<file path="src/rtl/multiword_add_seq_pkg.sv">
// Shared constants, FSM state type and index-width helpers for the multiword sequential adder.
package add_pkg;

   localparam int LIMB_W = 16;

   typedef enum logic [1:0] {
      IDLE = 2'd0,
      RUN  = 2'd1,
      DONE = 2'd2
   } state_t;

   function automatic int clog2(input int value);
      int width;
      width = 0;
      while ((1 << width) < value) width++;
      return width;
   endfunction

   // A single-limb build still needs a one-bit index register.
   function automatic int idx_width(input int words);
      return (words > 1) ? clog2(words) : 1;
   endfunction

endpackage

</file>
<file path="src/rtl/multiword_add_seq_if.sv">
// Operand/result handshake bundle for multiword_add_seq; ovf exists only with OVERFLOW_FLAG_EN.
interface multiword_add_seq_if #(
   parameter int WORDS = 4
);
   localparam int N = add_pkg::LIMB_W * WORDS;

   logic         in_valid;
   logic         in_ready;
   logic [N-1:0] a;
   logic [N-1:0] b;
   logic         cin;
   logic         out_valid;
   logic         out_ready;
   logic [N-1:0] sum;
   logic         cout;
   logic         busy;
`ifdef OVERFLOW_FLAG_EN
   logic         ovf;
`endif

   modport slave (
      input  in_valid, a, b, cin, out_ready,
      output in_ready, out_valid, sum, cout, busy
`ifdef OVERFLOW_FLAG_EN
      , output ovf
`endif
   );

   modport master (
      output in_valid, a, b, cin, out_ready,
      input  in_ready, out_valid, sum, cout, busy
`ifdef OVERFLOW_FLAG_EN
      , input ovf
`endif
   );

endinterface

</file>
<file path="src/rtl/multiword_add_seq_add16_slice.sv">
// Combinational 16-bit carry-select adder slice: low byte ripples, high byte is precomputed for both carries.
module add16_slice
   import add_pkg::*;
(
   input  logic [LIMB_W-1:0] x_i,
   input  logic [LIMB_W-1:0] y_i,
   input  logic              ci_i,
   output logic [LIMB_W-1:0] s_o,
   output logic              co_o
);

   logic [8:0] lo_sum;
   logic [8:0] hi_sum0;
   logic [8:0] hi_sum1;

   always_comb begin
      lo_sum  = {1'b0, x_i[7:0]}  + {1'b0, y_i[7:0]}  + {8'd0, ci_i};
      hi_sum0 = {1'b0, x_i[15:8]} + {1'b0, y_i[15:8]};
      hi_sum1 = {1'b0, x_i[15:8]} + {1'b0, y_i[15:8]} + 9'd1;
      if (lo_sum[8]) begin
         s_o  = {hi_sum1[7:0], lo_sum[7:0]};
         co_o = hi_sum1[8];
      end else begin
         s_o  = {hi_sum0[7:0], lo_sum[7:0]};
         co_o = hi_sum0[8];
      end
   end

endmodule

</file>
<file path="src/rtl/multiword_add_seq.sv">
// Sequential WORDS*16-bit adder, one limb per clock through a shared add16_slice.
// Optional signed-overflow output enabled by defining OVERFLOW_FLAG_EN.
module multiword_add_seq
   import add_pkg::*;
#(
   parameter int WORDS = 4
) (
   input  logic                clk,
   input  logic                rst,
   multiword_add_seq_if.slave  bus
);

   localparam int N     = LIMB_W * WORDS;
   localparam int IDX_W = idx_width(WORDS);
   localparam logic [IDX_W-1:0] LAST_IDX = IDX_W'(WORDS - 1);

   state_t           state_q, state_d;
   logic [IDX_W-1:0] idx_q, idx_d;
   logic             carry_q, carry_d;
   logic [N-1:0]     a_q, a_d;
   logic [N-1:0]     b_q, b_d;
   logic [N-1:0]     sum_q, sum_d;
   logic             cout_q, cout_d;

   logic [LIMB_W-1:0] slice_x;
   logic [LIMB_W-1:0] slice_y;
   logic [LIMB_W-1:0] slice_s;
   logic              slice_co;

   assign slice_x = a_q[idx_q*LIMB_W +: LIMB_W];
   assign slice_y = b_q[idx_q*LIMB_W +: LIMB_W];

   add16_slice u_slice (
      .x_i  (slice_x),
      .y_i  (slice_y),
      .ci_i (carry_q),
      .s_o  (slice_s),
      .co_o (slice_co)
   );

`ifdef OVERFLOW_FLAG_EN
   logic ovf_q, ovf_d;
   // Carry into the MSB is recovered from the top limb's sum bit and operand bits.
   logic msb_carry_in;
   assign msb_carry_in = slice_s[LIMB_W-1] ^ slice_x[LIMB_W-1] ^ slice_y[LIMB_W-1];
`endif

   always_comb begin
      state_d = state_q;
      idx_d   = idx_q;
      carry_d = carry_q;
      a_d     = a_q;
      b_d     = b_q;
      sum_d   = sum_q;
      cout_d  = cout_q;
`ifdef OVERFLOW_FLAG_EN
      ovf_d   = ovf_q;
`endif
      case (state_q)
         IDLE: begin
            if (bus.in_valid) begin
               a_d     = bus.a;
               b_d     = bus.b;
               carry_d = bus.cin;
               idx_d   = '0;
               state_d = RUN;
            end
         end
         RUN: begin
            sum_d[idx_q*LIMB_W +: LIMB_W] = slice_s;
            carry_d = slice_co;
            idx_d   = idx_q + IDX_W'(1);
            if (idx_q == LAST_IDX) begin
               cout_d  = slice_co;
`ifdef OVERFLOW_FLAG_EN
               ovf_d   = msb_carry_in ^ slice_co;
`endif
               state_d = DONE;
            end
         end
         DONE: begin
            if (bus.out_ready) state_d = IDLE;
         end
         default: state_d = IDLE;
      endcase
   end

   always_ff @(posedge clk or posedge rst) begin
      if (rst) begin
         state_q <= IDLE;
         idx_q   <= '0;
         carry_q <= 1'b0;
         a_q     <= '0;
         b_q     <= '0;
         sum_q   <= '0;
         cout_q  <= 1'b0;
      end else begin
         state_q <= state_d;
         idx_q   <= idx_d;
         carry_q <= carry_d;
         a_q     <= a_d;
         b_q     <= b_d;
         sum_q   <= sum_d;
         cout_q  <= cout_d;
      end
   end

`ifdef OVERFLOW_FLAG_EN
   always_ff @(posedge clk or posedge rst) begin
      if (rst) ovf_q <= 1'b0;
      else     ovf_q <= ovf_d;
   end
   assign bus.ovf = ovf_q;
`endif

   assign bus.in_ready  = (state_q == IDLE);
   assign bus.out_valid = (state_q == DONE);
   assign bus.busy      = (state_q != IDLE);
   assign bus.sum       = sum_q;
   assign bus.cout      = cout_q;

endmodule

</file>
<file path="src/flat_wrapper.sv">
// flat-port wrapper written by rule: the top's interface ports become plain ports
module multiword_add_seq_flat import add_pkg::*;
#(
   parameter int WORDS = 4
)
  (clk, rst, bus_in_valid, bus_a, bus_b, bus_cin, bus_out_ready, bus_in_ready, bus_out_valid, bus_sum, bus_cout, bus_busy);
  multiword_add_seq_if #(.WORDS(WORDS)) bus_i ();
  input  logic clk;
  input  logic rst;
  input wire logic [$bits(bus_i.in_valid)-1:0] bus_in_valid;
  input wire logic [$bits(bus_i.a)-1:0] bus_a;
  input wire logic [$bits(bus_i.b)-1:0] bus_b;
  input wire logic [$bits(bus_i.cin)-1:0] bus_cin;
  input wire logic [$bits(bus_i.out_ready)-1:0] bus_out_ready;
  output wire logic [$bits(bus_i.in_ready)-1:0] bus_in_ready;
  output wire logic [$bits(bus_i.out_valid)-1:0] bus_out_valid;
  output wire logic [$bits(bus_i.sum)-1:0] bus_sum;
  output wire logic [$bits(bus_i.cout)-1:0] bus_cout;
  output wire logic [$bits(bus_i.busy)-1:0] bus_busy;
  assign bus_i.in_valid = bus_in_valid;
  assign bus_i.a = bus_a;
  assign bus_i.b = bus_b;
  assign bus_i.cin = bus_cin;
  assign bus_i.out_ready = bus_out_ready;
  assign bus_in_ready = bus_i.in_ready;
  assign bus_out_valid = bus_i.out_valid;
  assign bus_sum = bus_i.sum;
  assign bus_cout = bus_i.cout;
  assign bus_busy = bus_i.busy;
  multiword_add_seq #(.WORDS(WORDS)) u_core (.clk(clk), .rst(rst), .bus(bus_i));
endmodule
</file>
<file path="config.mk">
export PLATFORM = ihp-sg13g2
export DESIGN_NAME = multiword_add_seq_flat
export DESIGN_NICKNAME = d
export VERILOG_FILES = /design/src/rtl/multiword_add_seq_pkg.sv /design/src/rtl/multiword_add_seq_if.sv /design/src/rtl/multiword_add_seq_add16_slice.sv /design/src/rtl/multiword_add_seq.sv /design/src/flat_wrapper.sv
export SDC_FILE = /design/constraint.sdc
export NUM_CORES = 1
export LEC_CHECK = 0
export BUFFER_PORTS_ARGS = -buffer_cell sg13g2_buf_2
export CORE_MARGIN = 35
export CORE_UTILIZATION = 30
export CTS_BUF_LIST = sg13g2_buf_8
export DETAILED_ROUTE_END_ITERATION = 8
export HOLD_SLACK_MARGIN = 0.1
export PLACE_DENSITY = 0.56
export SLEW_MARGIN = 25
export SYNTH_ARGS = -nofsm -noshare
export SYNTH_HDL_FRONTEND = slang
export SYNTH_HIERARCHICAL = 1
export SYNTH_SLANG_ARGS = --single-unit
</file>
<file path="constraint.sdc">
create_clock -name clk -period 6.9 [get_ports clk]
set_clock_uncertainty 0.1 [all_clocks]
set_input_delay 2.07 -clock clk [delete_from_list [all_inputs] [get_ports clk]]
set_output_delay 2.07 -clock clk [all_outputs]
set_load 0.01 [all_outputs]
</file>
==> run summary, run 1 <==
The fraction of layout cells with a size suffix above 1 was 28.79%; the tap cell instance count was 0. After clock tree synthesis, the flow added hold-fix buffers numbering 0. For this block, wires on Metal2 add up to 18500 um.

The routed wire length on Metal4 was 109 um; the layout overhead on the synthesized area was 15.29%. The run gives 32350 um as the sum of net half-perimeters after detailed placement. Type of destination of the critical path: a flip-flop. The global-route wire length before repair came out at 54020 um. By area the synthesized netlist is led by sg13g2_dfrbpq_1 (56%), sg13g2_mux2_1 (20%), sg13g2_mux4_1 (7.1%). The tools report the number of setup buffers added after CTS as 0. Maximum number of pins on one net before global-route repair: 17.

The placed cell count was 876. Cell at the root of the clock tree: sg13g2_buf_8. For the number of antenna cells inserted, the log shows 0.

The top cell type by area accounts for 56.37% of the synthesized area. The per-cell via count in the routed design was 6.075. Setup total negative slack on the finished layout was measured at 0 ns. Broken down by cell family, the worst path's largest delay share belongs to buffers and inverters.

The run gives 637 as the post-synthesis instance total. The total number of nets in the final design is 1060. The maximum count of clock buffers along a single path is 3. The clock reaches the later pin of the worst-skew pair after 0.31 ns. After synthesis, the netlist uses 42 different library cells. For the via count of the first global-routing pass, the log shows 6499. The biggest area contributor in the post-synthesis netlist is sg13g2_dfrbpq_1. For this run, the slowest stage of the critical path takes 0.39 ns. Measured against its own limit, the worst slew margin works out to 84.81%.

The synthesized area per cell works out to 27.01 sq um. The tightest min-delay check is of the reg2reg type. Excluding fillers, the count of instances in the completed layout stands at 931.

The count of buffers added on input and output ports is 200. The number of buffers and inverters on the critical path is 3. Pin placement for this block handled 201 I/O pins. Traced cell by cell, the critical path runs through buf_1 -> buf_1 -> buf_1 -> mux4_1 -> a21o_1 -> a21o_2 -> a221oi_1 -> o21ai_1 -> a21o_2 -> a21oi_2 -> or4_1 -> mux2_1 -> nor4_2 -> mux2_1. The number of detailed-route iterations in the first pass was 4; the setup violation total in the final timing report was 0.

By startpoint and endpoint, the worst setup path is classified as reg2reg. The total length of routed Metal3 wires is 20300 um, and the chip width is 309.5 um. The clock-pin slew reported for the worst setup and hold paths after clock tree synthesis was 0.04 ns; the count of antenna-violating nets left after detailed routing was 0. Of all nets on the critical path, the largest fanout is 7. The net count after synthesis was 770; the share of the cycle needed by the critical path after routing was 52.09%. For the pin with the worst max-slew slack, the measured transition is 0.3809 ns.

Number of max-fanout violations in the final report: 1. For the number of buffers created by CTS, the log shows 49. The checks that failed: max-fanout violations. The detailed router placed 5656 vias in this run. Effective utilization at floorplan: 30.71%. The layout has 3463 filler cells. STA puts the critical path data arrival time at 3.68 ns. Setup repair after global routing left no endpoint under its margin. Gates resized during post-CTS repair numbered 0. After global routing the overflow that remains totals 0. The number of standard-cell rows in the floorplan is 62. The H-tree depth reported by CTS was 5. The run gives 35.41% as the utilization after layout.

On the critical path, the stage with the largest delay is an instance of sg13g2_buf_1. Summing the sequential cell areas from Yosys gives 56.37% of the chip area. Based on the critical path, the design can be clocked at up to 278.3 MHz. The number of sinks handled by clock tree synthesis is 198. The congestion estimate from routability-driven global placement came to 0.5456. The flow ran to the end, but the final reports show violations. In the synthesized netlist the dominant register cell turns out to be sg13g2_dfrbpq_1. The logs give 0 for the number of maximum-capacitance constraint violations and 5.286% for the total track usage. TritonCTS built the clock tree. For the overall die area, the log shows 95780 sq um.

The die is 309.5 um tall. The area of the mapped netlist is 17210 sq um, and the warning count from the yosys run is 5. The region available for standard cell placement spans 56020 sq um.

The wire length per cell is 41.79 um, and the clock period minus worst slack is 3.594 ns. The run gives 0 as the max-slew violation count. Counting stages on the worst path, the most repeated cell is sg13g2_buf_1. The startpoint type of the worst setup path is a flip-flop. The number of hold-slack violations in the final timing report is 0. The required time of the critical path was 6.99 ns; the number of antenna violations at the first check in global routing was 0.

The flip-flop and latch count after synthesis is 198. After detailed routing, the number of remaining DRC violations is 0. The final layout contains routed wiring with a total length of 38910 um.

The detailed router finished its first iteration with 144 violations.
## final cells by class
class                   count  area, sq um  share of cell area [%]
clock buffers              49         1156                   5.826
clock inverters             6        32.66                  0.1646
inverters                  14        83.46                  0.4207
multi-input cells         393         6535                   32.95
flip-flops and latches    198         9700                   48.90
repair buffers            271         2330                   11.74
## synthesized netlist by cell type (6+ instances only)
master and n:
sg13g2_buf_4 8, sg13g2_dfrbpq_1 198, sg13g2_nor2_1 22, sg13g2_xor2_1 8, sg13g2_nand2_1 17, sg13g2_buf_16 13
sg13g2_buf_8 6, sg13g2_a21oi_1 6, sg13g2_xnor2_1 24, sg13g2_nor3_1 7, sg13g2_or2_1 6, sg13g2_o21ai_1 19
sg13g2_inv_1 12, sg13g2_mux2_1 194, sg13g2_mux4_1 32, sg13g2_nand2b_1 9
## flip-flops by register name, indices dropped and copies added, names as in the netlist
register and count:
u_core/carry_q 1, u_core/idx_q 2, u_core/a_q 64, u_core/bus.cout 1, u_core/b_q 64, u_core/bus.sum 64
u_core/state_q 2
## through the flow
| step | hold WS, ns | cell area, sq um | setup WS (ns) |
|---|---|---|---|
| global route | 0.2217 | 19840 | 3.023 |
| global placement | 0.2076 | 18650 | 3.064 |
| floorplan | 0.1987 | 17210 | 1.165 |
| CTS | 0.2175 | 19840 | 3.235 |
| detailed placement | 0.2085 | 18650 | 3.041 |
| finish | 0.2132 | 19840 | 3.306 |
## final timing paths
kind	to	depth (start not counted)	from	slack [ns]
max in group asynchronous	u_core/b_q[34]	7	rst	3.46
worst max-delay path	u_core/bus.sum[15]	14	u_core/idx_q[0]	3.31
min in group asynchronous	u_core/b_q[13]	2	rst	2.00
worst min-delay path	u_core/bus.sum[62]	1	u_core/bus.sum[62]	0.21
worst max register to register	u_core/bus.sum[15]	14	u_core/idx_q[0]	3.31
worst min register to register	u_core/bus.sum[62]	1	u_core/bus.sum[62]	0.21
## logic make-up (layout without fill, tap and decap cells)
kind of cell	count (synthesis)	in the layout	synth area share [%]
muxes	226	226	27.54
DFF	198	198	56.37
and+or+nand+nor	98	98	5.462
buffers and inverters	46	340	5.642
AOI/OAI and AO/OA	37	37	2.278
xor gates and xnor gates	32	32	2.700
## worst register-to-register path, delay by kind of cell, from the launching register on
kind / cells / stage delay (ns)
flip-flops: 1 / 0.25
AND/OR/NAND/NOR: 2 / 0.36
buffers and inverters: 3 / 1.03
multiplexers: 3 / 0.73
AO/OA/AOI/OAI: 6 / 0.98
## cell usage in the layout, fill, tap and decap left out, drive strengths merged
| cell type | n |
|---|---|
| nor4 | 3 |
| a21oi | 10 |
| mux4 | 32 |
| nand4 | 2 |
| nor2b | 2 |
| and2 | 6 |
| buf | 320 |
| xor2 | 8 |
| nand2b | 9 |
| nand3 | 4 |
| a221oi | 2 |
| a21o | 5 |
| a22oi | 1 |
| nor3 | 12 |
| or2 | 6 |
| dfrbpq | 198 |
| or4 | 4 |
| xnor2 | 24 |
| nor2 | 23 |
| nand2 | 18 |
| nand3b | 2 |
| or3 | 2 |
| mux2 | 194 |
| o21ai | 19 |
| inv | 20 |
| and4 | 1 |
| and3 | 4 |
## metal layers
metal,share of wire [%],up-vias,track usage [%]
Metal5,0,-,0
Metal3,52,21,10.08
Metal2,48,2547,11.11
Metal4,0.28,0,0
Metal1,-,3088,-
Power of run 1 is not shown: default switching activity piles up to over one toggle a cycle in this logic, so the estimate is an artifact.
==> run 2: changes to the inputs <==
- clock period: 6.9 -> 3.5 ns (I/O delays scaled with it)
==> run 2 against run 1 <==
The run still ends with max-fanout violations unresolved. Worst hold slack is essentially flat. Die area is the same. Core utilization grew 0.17 points. Routed wire length grew 3.7%. Count of clock-buffer cells in the layout is the same. First-iteration DRC count grew 56%. Register-to-register slack lost 2.7 ns. Setup slack lost 2.7 ns. Cell count grew 1.2%. Global-route usage grew 0.22 points.
==> run summary, run 2 (synthesis gave the netlist of run 1 again) <==
The H-tree depth reported by CTS was 5. The number of antenna cells inserted was 0; the total track usage was 5.507%. The logs give 6711 for the via count of the first global-routing pass and 49 for the number of buffers created by CTS. The checks that failed: max-fanout violations. Entering global routing, the biggest net connects 17 pins. Data on the critical path is required at its endpoint by 3.58 ns.

The min-delay analysis places its worst path in the category reg2reg. For the vias after detailed routing, the log shows 5869. The area growth from synthesis to layout is 15.84%. The critical path runs through a total of 12 cells.

The per-cell via count in the routed design works out to 6.230. Data on the critical path arrives at its endpoint at 2.97 ns. For the total negative slack, the log shows 0 ns. In this design, the stage delay of the slowest critical-path cell is 0.40 ns. Row generation in the floorplan step produced 62 rows.

The run gives 18740 sq um as the total placed instance area. The tap cell instance count is 0, and the clock period minus worst slack is 2.887 ns. The run gives 0 as the number of hold-repair buffers added at the cts stage.

Setup repair after global routing left no endpoint under its margin. In the finished design, the share of the clock period the worst path needs comes to 82.47%. The count of input and output buffers is 200, and the chip width is 309.5 um.

Across the run, the number of max-cap violations was 0. For the maximum count of clock buffers along a single path, the log shows 3. The count of buffer and inverter cells on the critical path is 3, and the remaining design rule violation count is 0. The run gives 0 as the total overflow reported by the global router.

Traced cell by cell, the critical path runs through buf_1 -> buf_2 -> buf_1 -> mux4_1 -> xnor2_1 -> nor2_1 -> or3_1 -> a21oi_1 -> or4_1 -> mux2_1 -> nor4_2 -> mux2_1. After clock tree synthesis, the setup repair step added 0 buffers. Once the clock tree was built, the resizer swapped 0 gates to a different size. The number of cells on the worst hold path is 1. The first TritonRoute pass finished after 4 iterations. TritonCTS built the clock tree. The transition time of the tightest slew-check pin is 0.4069 ns, and the wire length per cell is 42.85 um. Once layout is done, the placed cells without fillers occupy 19930 sq um.

The tools report the placed cell count as 887. The run finished, with violations left. The tools report the cell at the root of the clock tree as sg13g2_buf_8. The effective utilization at floorplan came out at 30.71%.

The first global-routing pass estimated 56510 um of wire. The final layout contains 1071 nets. Timing would allow up to 346.4 MHz. The slowest stage of the critical path is the sg13g2_dfrbpq_1 cell. The tools report the max-slew violation count as 0. At the end of routability-driven placement, the weighted congestion stood at 0.5443. The number of max-fanout violations in the final report is 1. In the layout the commonest cells are sg13g2_buf_2 (207), sg13g2_dfrbpq_1 (198), sg13g2_mux2_1 (194). The die is 309.5 um tall.

Setup violations remaining at the end of the flow were counted as 0. The number of hold-slack violations in the final timing report is 0. For the number of sinks handled by clock tree synthesis, the log shows 198. For this design the top-level I/O count stands at 201.

The maximum fanout encountered on the critical timing path is 8. The number of cells in the finished layout apart from fillers is 942. The HPWL after detailed placement is 33000 um.

The utilization after layout came out at 35.58%. For the worst-skew pair, the clock arrives at the later sink with an insertion delay of 0.31 ns. For this block, the initial DRC count from the detailed router was 225. The worst setup path is launched from a flip-flop. Clock-pin slew was measured on the worst setup and hold paths at 0.03 ns.

Measured in cells, the most critical reg-to-reg path has a length of 12. The die covers 95780 sq um. Number of antenna violations at the first check in global routing: 0.

Type of destination of the critical path: a flip-flop. The count of nets left with antenna violations once routing finished came out at 0. After detailed routing, the total wire length is 40360 um. The critical setup path kind was reg2reg. The fraction of layout cells with a size suffix above 1 was 29.30%; the worst-case headroom to the max-slew limit was 83.77%.

Most common cell after layout, fill and taps aside: sg13g2_buf_2. In this design, the largest share of critical-path delay is due to buffers and inverters. For the area of the core region, the log shows 56020 sq um.
==> run 2: metrics by stage <==
step	hold WS (ns)	setup WS (ns)
after floorplan	0.1987	0.4374
after global placement	0.2083	0.6568
after detailed placement	0.2085	0.5947
after CTS	0.2169	0.5765
after global routing	0.2222	0.3666
final	0.2132	0.6134
==> run 2: worst paths after layout <==
kind	slack [ns]	start	to
max	0.61	u_core/idx_q[0]	u_core/bus.sum[63]
min	0.21	u_core/bus.sum[55]	u_core/bus.sum[55]
max reg2reg	0.61	u_core/idx_q[0]	u_core/bus.sum[63]
min reg2reg	0.21	u_core/bus.sum[55]	u_core/bus.sum[55]
max in group asynchronous	1.54	rst	u_core/b_q[4]
min in group asynchronous	1.12	rst	u_core/bus.sum[41]
==> run 2: routing by layer <==
layer | track usage (%) | wire [um] | up-vias
Metal2 | 11.77 | 19290 | 2736
Metal4 | 0 | 230 | 0
Metal5 | 0 | 0 | -
Metal1 | - | - | 3107
Metal3 | 10.35 | 20840 | 26
==> run 2: cell type report <==
type / count / area, sq um
Sequential cell: 198 / 9700
Inverter: 14 / 85.28
Timing Repair Buffer: 282 / 2422
Multi-Input combinational cell: 393 / 6535
Fill cell: 3480 / 36090
Clock inverter: 6 / 32.66
Clock buffer: 49 / 1156
Power of run 2 is left out for the same reason.
==> run 3: changes to the inputs <==
- ABC_AREA: default -> 1
- clock period: 3.5 -> 2.7 ns (I/O delays scaled with it)
==> run 3 against run 2 <==
The run still ends with max-fanout violations unresolved. Synthesized cell count increased by 70%. Critical path depth up 15. Setup slack got worse by 0.45 ns. Non-clock buffer count increased by 55. Core utilization is 0.77 points higher. Sequential share of layout area fell by 1.3 points. Critical endpoint is now u_core/carry_q. Highest routed layer unchanged.
==> run summary, run 3 <==
Using the TritonRoute via totals, the vias-per-cell ratio works out to 5.592. The utilization after layout was 36.35%; the area of the mapped netlist was 17410 sq um. Entering global routing, the biggest net connects 17 pins.

Across every metal layer, demand over resource in global routing totals 5.956%. Counting distinct cell types in the post-synthesis netlist gives 24. Transition time of the tightest slew-check pin: 0.2859 ns.

The run finished, with violations left. Flip-flop and latch count after synthesis: 198. The tools report the post-synthesis instance total as 1084. The cell at the root of the clock tree is sg13g2_buf_8. The kind of cell with the highest combined delay along the critical path is simple AND/OR/NAND/NOR gates.

The clock tree synthesis step divided the H-tree into 5 levels. The wire length per cell works out to 31.63 um. The later pin in the worst-skew pair is clocked with a latency of 0.31 ns. The max-slew violation count is 0, and the share of the cycle needed by the critical path after routing is 93.99%. Clock-pin slew was measured on the worst setup and hold paths at 0.03 ns. On the critical path, the stage with the largest delay is an instance of sg13g2_dfrbpq_2.

By area the synthesized netlist is led by sg13g2_dfrbpq_1 (56%), sg13g2_nand2_1 (10%), sg13g2_o21ai_1 (9.3%). The detailed router finished its first iteration with 292 violations. Timing would allow up to 394.1 MHz. The most numerous cell type found on the critical path is sg13g2_nand2_2.

For this run, the post-layout net count is 1548. The number of standard-cell rows in the floorplan is 62, and the setup violation total in the final timing report is 0. The worst path needs 2.538 ns of the cycle, external delays included. The fraction of layout cells with a size suffix above 1 was 21.21%.

Dominant cell type by area after synthesis: sg13g2_dfrbpq_1. In this run the tightest slew margin relative to its limit is 88.60%. For the worst setup path, the data arrival time is 2.63 ns. The checks that failed: max-fanout violations. During placement, the flow inserted port buffers numbering 200. In this run the deepest clock path goes through 3 buffers. The tools report the sum of net half-perimeters after detailed placement as 37610 um. The tools report the number of hold-slack violations in the final timing report as 0.

The pre-antenna-repair detailed-routing pass consisted of 4 iterations. The commonest cells after synthesis are sg13g2_nand2_1 (242), sg13g2_dfrbpq_1 (198), sg13g2_o21ai_1 (179). For the area of the core region, the log shows 56360 sq um.

The type of the tightest min-delay check was reg2reg. The number of buffers created by CTS came out at 49. The most frequent cell after synthesis was sg13g2_nand2_1.

The top cell type by area accounts for 55.70% of the synthesized area. The library cell used most frequently in the layout, excluding fill and tap cells, is sg13g2_nand2_1. For the number of max-fanout violations in the final report, the log shows 1.

The detailed router placed 7935 vias in this run. The startpoint identified for the worst hold timing path is u_core/bus.sum[10]. Tracing the worst setup path back leads to its startpoint at u_core/idx_q[1]. The die is 310.9 um wide. Once the floorplan was initialized, standard cells occupied 30.90% of the core. The worst register-to-register path begins at u_core/idx_q[1]. The worst setup path is captured at a flip-flop. The die outline height was 310.9 um; the remaining design rule violation count was 0. Via count of the first global-routing pass: 8498. The share of synthesized area occupied by flip-flops and latches is 55.70%. The top-level I/O count is 201, and the warning count from the yosys run is 5. The worst setup path is launched from a flip-flop. The overall die area was 96680 sq um; the number of maximum-capacitance constraint violations was 0. The count of buffer and inverter cells on the critical path is 2. For the number of antenna violations at the first check in global routing, the log shows 0. The global-route wire length before repair was 64010 um. The maximum fanout encountered on the critical timing path works out to 5. The global placer's final weighted congestion was 0.5379; the number of antenna cells inserted was 0. Compared with the post-synthesis result, the final layout area differs by 17.63%. The critical path in this run is classified as reg2reg.

For this block, the routed nets add up to 44890 um of wire. STA puts the critical path data required time at 2.79 ns. The tap cell instance count is 0, and the total overflow reported by the global router is 0. Each instance of the synthesized netlist takes up on average 16.07 sq um.

Leaving out fill and tap cells, the most frequent cells in the layout are sg13g2_nand2_1 (238), sg13g2_buf_2 (212), sg13g2_dfrbpq_1 (196). Counting every net in the synthesized netlist gives 1217. The clock drives 198 sinks.

The delay of the slowest cell on the worst path is 0.21 ns. The detail route stage leaves a number of antenna-violating nets equal to 0. TritonCTS built the clock tree. Among all flip-flop cells after synthesis, the most frequent one is sg13g2_dfrbpq_1.
==> run 3: cell type report <==
cell class | instances | area (sq um)
clock buffers | 49 | 1156
clock inverters | 6 | 32.66
fillers | 3737 | 35870
inverters | 161 | 889.1
multi-input cells | 668 | 5788
flip-flops and latches | 198 | 9703
repair buffers | 337 | 2916
==> run 3: cell families after synthesis <==
| kind of cell | Yosys count | share of synthesized area [%] |
|---|---|---|
| and+or+nand+nor | 368 | 16.53 |
| AOI/OAI and AO/OA | 269 | 14.03 |
| buffers and inverters | 218 | 11.15 |
| DFF | 198 | 55.70 |
| xor gates and xnor gates | 31 | 2.584 |
==> run 3: what timing repair did <==
item,CTS,global route
hold buffers,0,0
setup buffers,0,14
endpoints found under the setup margin,0,22
gates resized for setup,0,17
==> run 3: stage by stage <==
stage	std cells	cell area, sq um	worst slack [ns]	setup TNS [ns]	hold WS, ns
after floorplan	1084	17420	0.3059	0	0.1646
after global placement	1350	19130	0.1095	0	0.1765
after detailed placement	1350	19130	0.02845	0	0.1795
after CTS	1405	20320	0.009382	0	0.1882
after global routing	1419	20480	-0.02299	-0.06535	0.2007
final	1419	20480	0.1623	0	0.1851
==> run 3: worst paths after layout <==
| path | slack (ns) | cells after the start | endpoint |
|---|---|---|---|
| hold / removal | 0.19 | 2 | u_core/bus.sum[10] |
| setup reg to reg | 0.16 | 27 | u_core/carry_q |
| min in group asynchronous | 0.65 | 2 | u_core/bus.sum[54] |
| hold reg to reg | 0.19 | 2 | u_core/bus.sum[10] |
| max in group asynchronous | 1.18 | 6 | u_core/b_q[31] |
| setup / recovery | 0.16 | 27 | u_core/carry_q |
==> run 3: layer usage <==
metal	vias up	GRT usage (%)	share of wire, %	routed length [um]
Metal1	4213	-	-	-
Metal2	3663	13.23	50	22310
Metal3	59	10.71	49	22150
Metal4	0	0.1039	0.94	422
Metal5	-	0	0	0
==> run 3: worst reg2reg max path: cells and delay by family, from the launching register on <==
family,cells,stage delay [ns]
AOI/OAI and AO/OA,2,0.21
and+or+nand+nor,23,1.72
DFF,1,0.21
buffers and inverters,2,0.19
Power of run 3 is left out for the same reason.
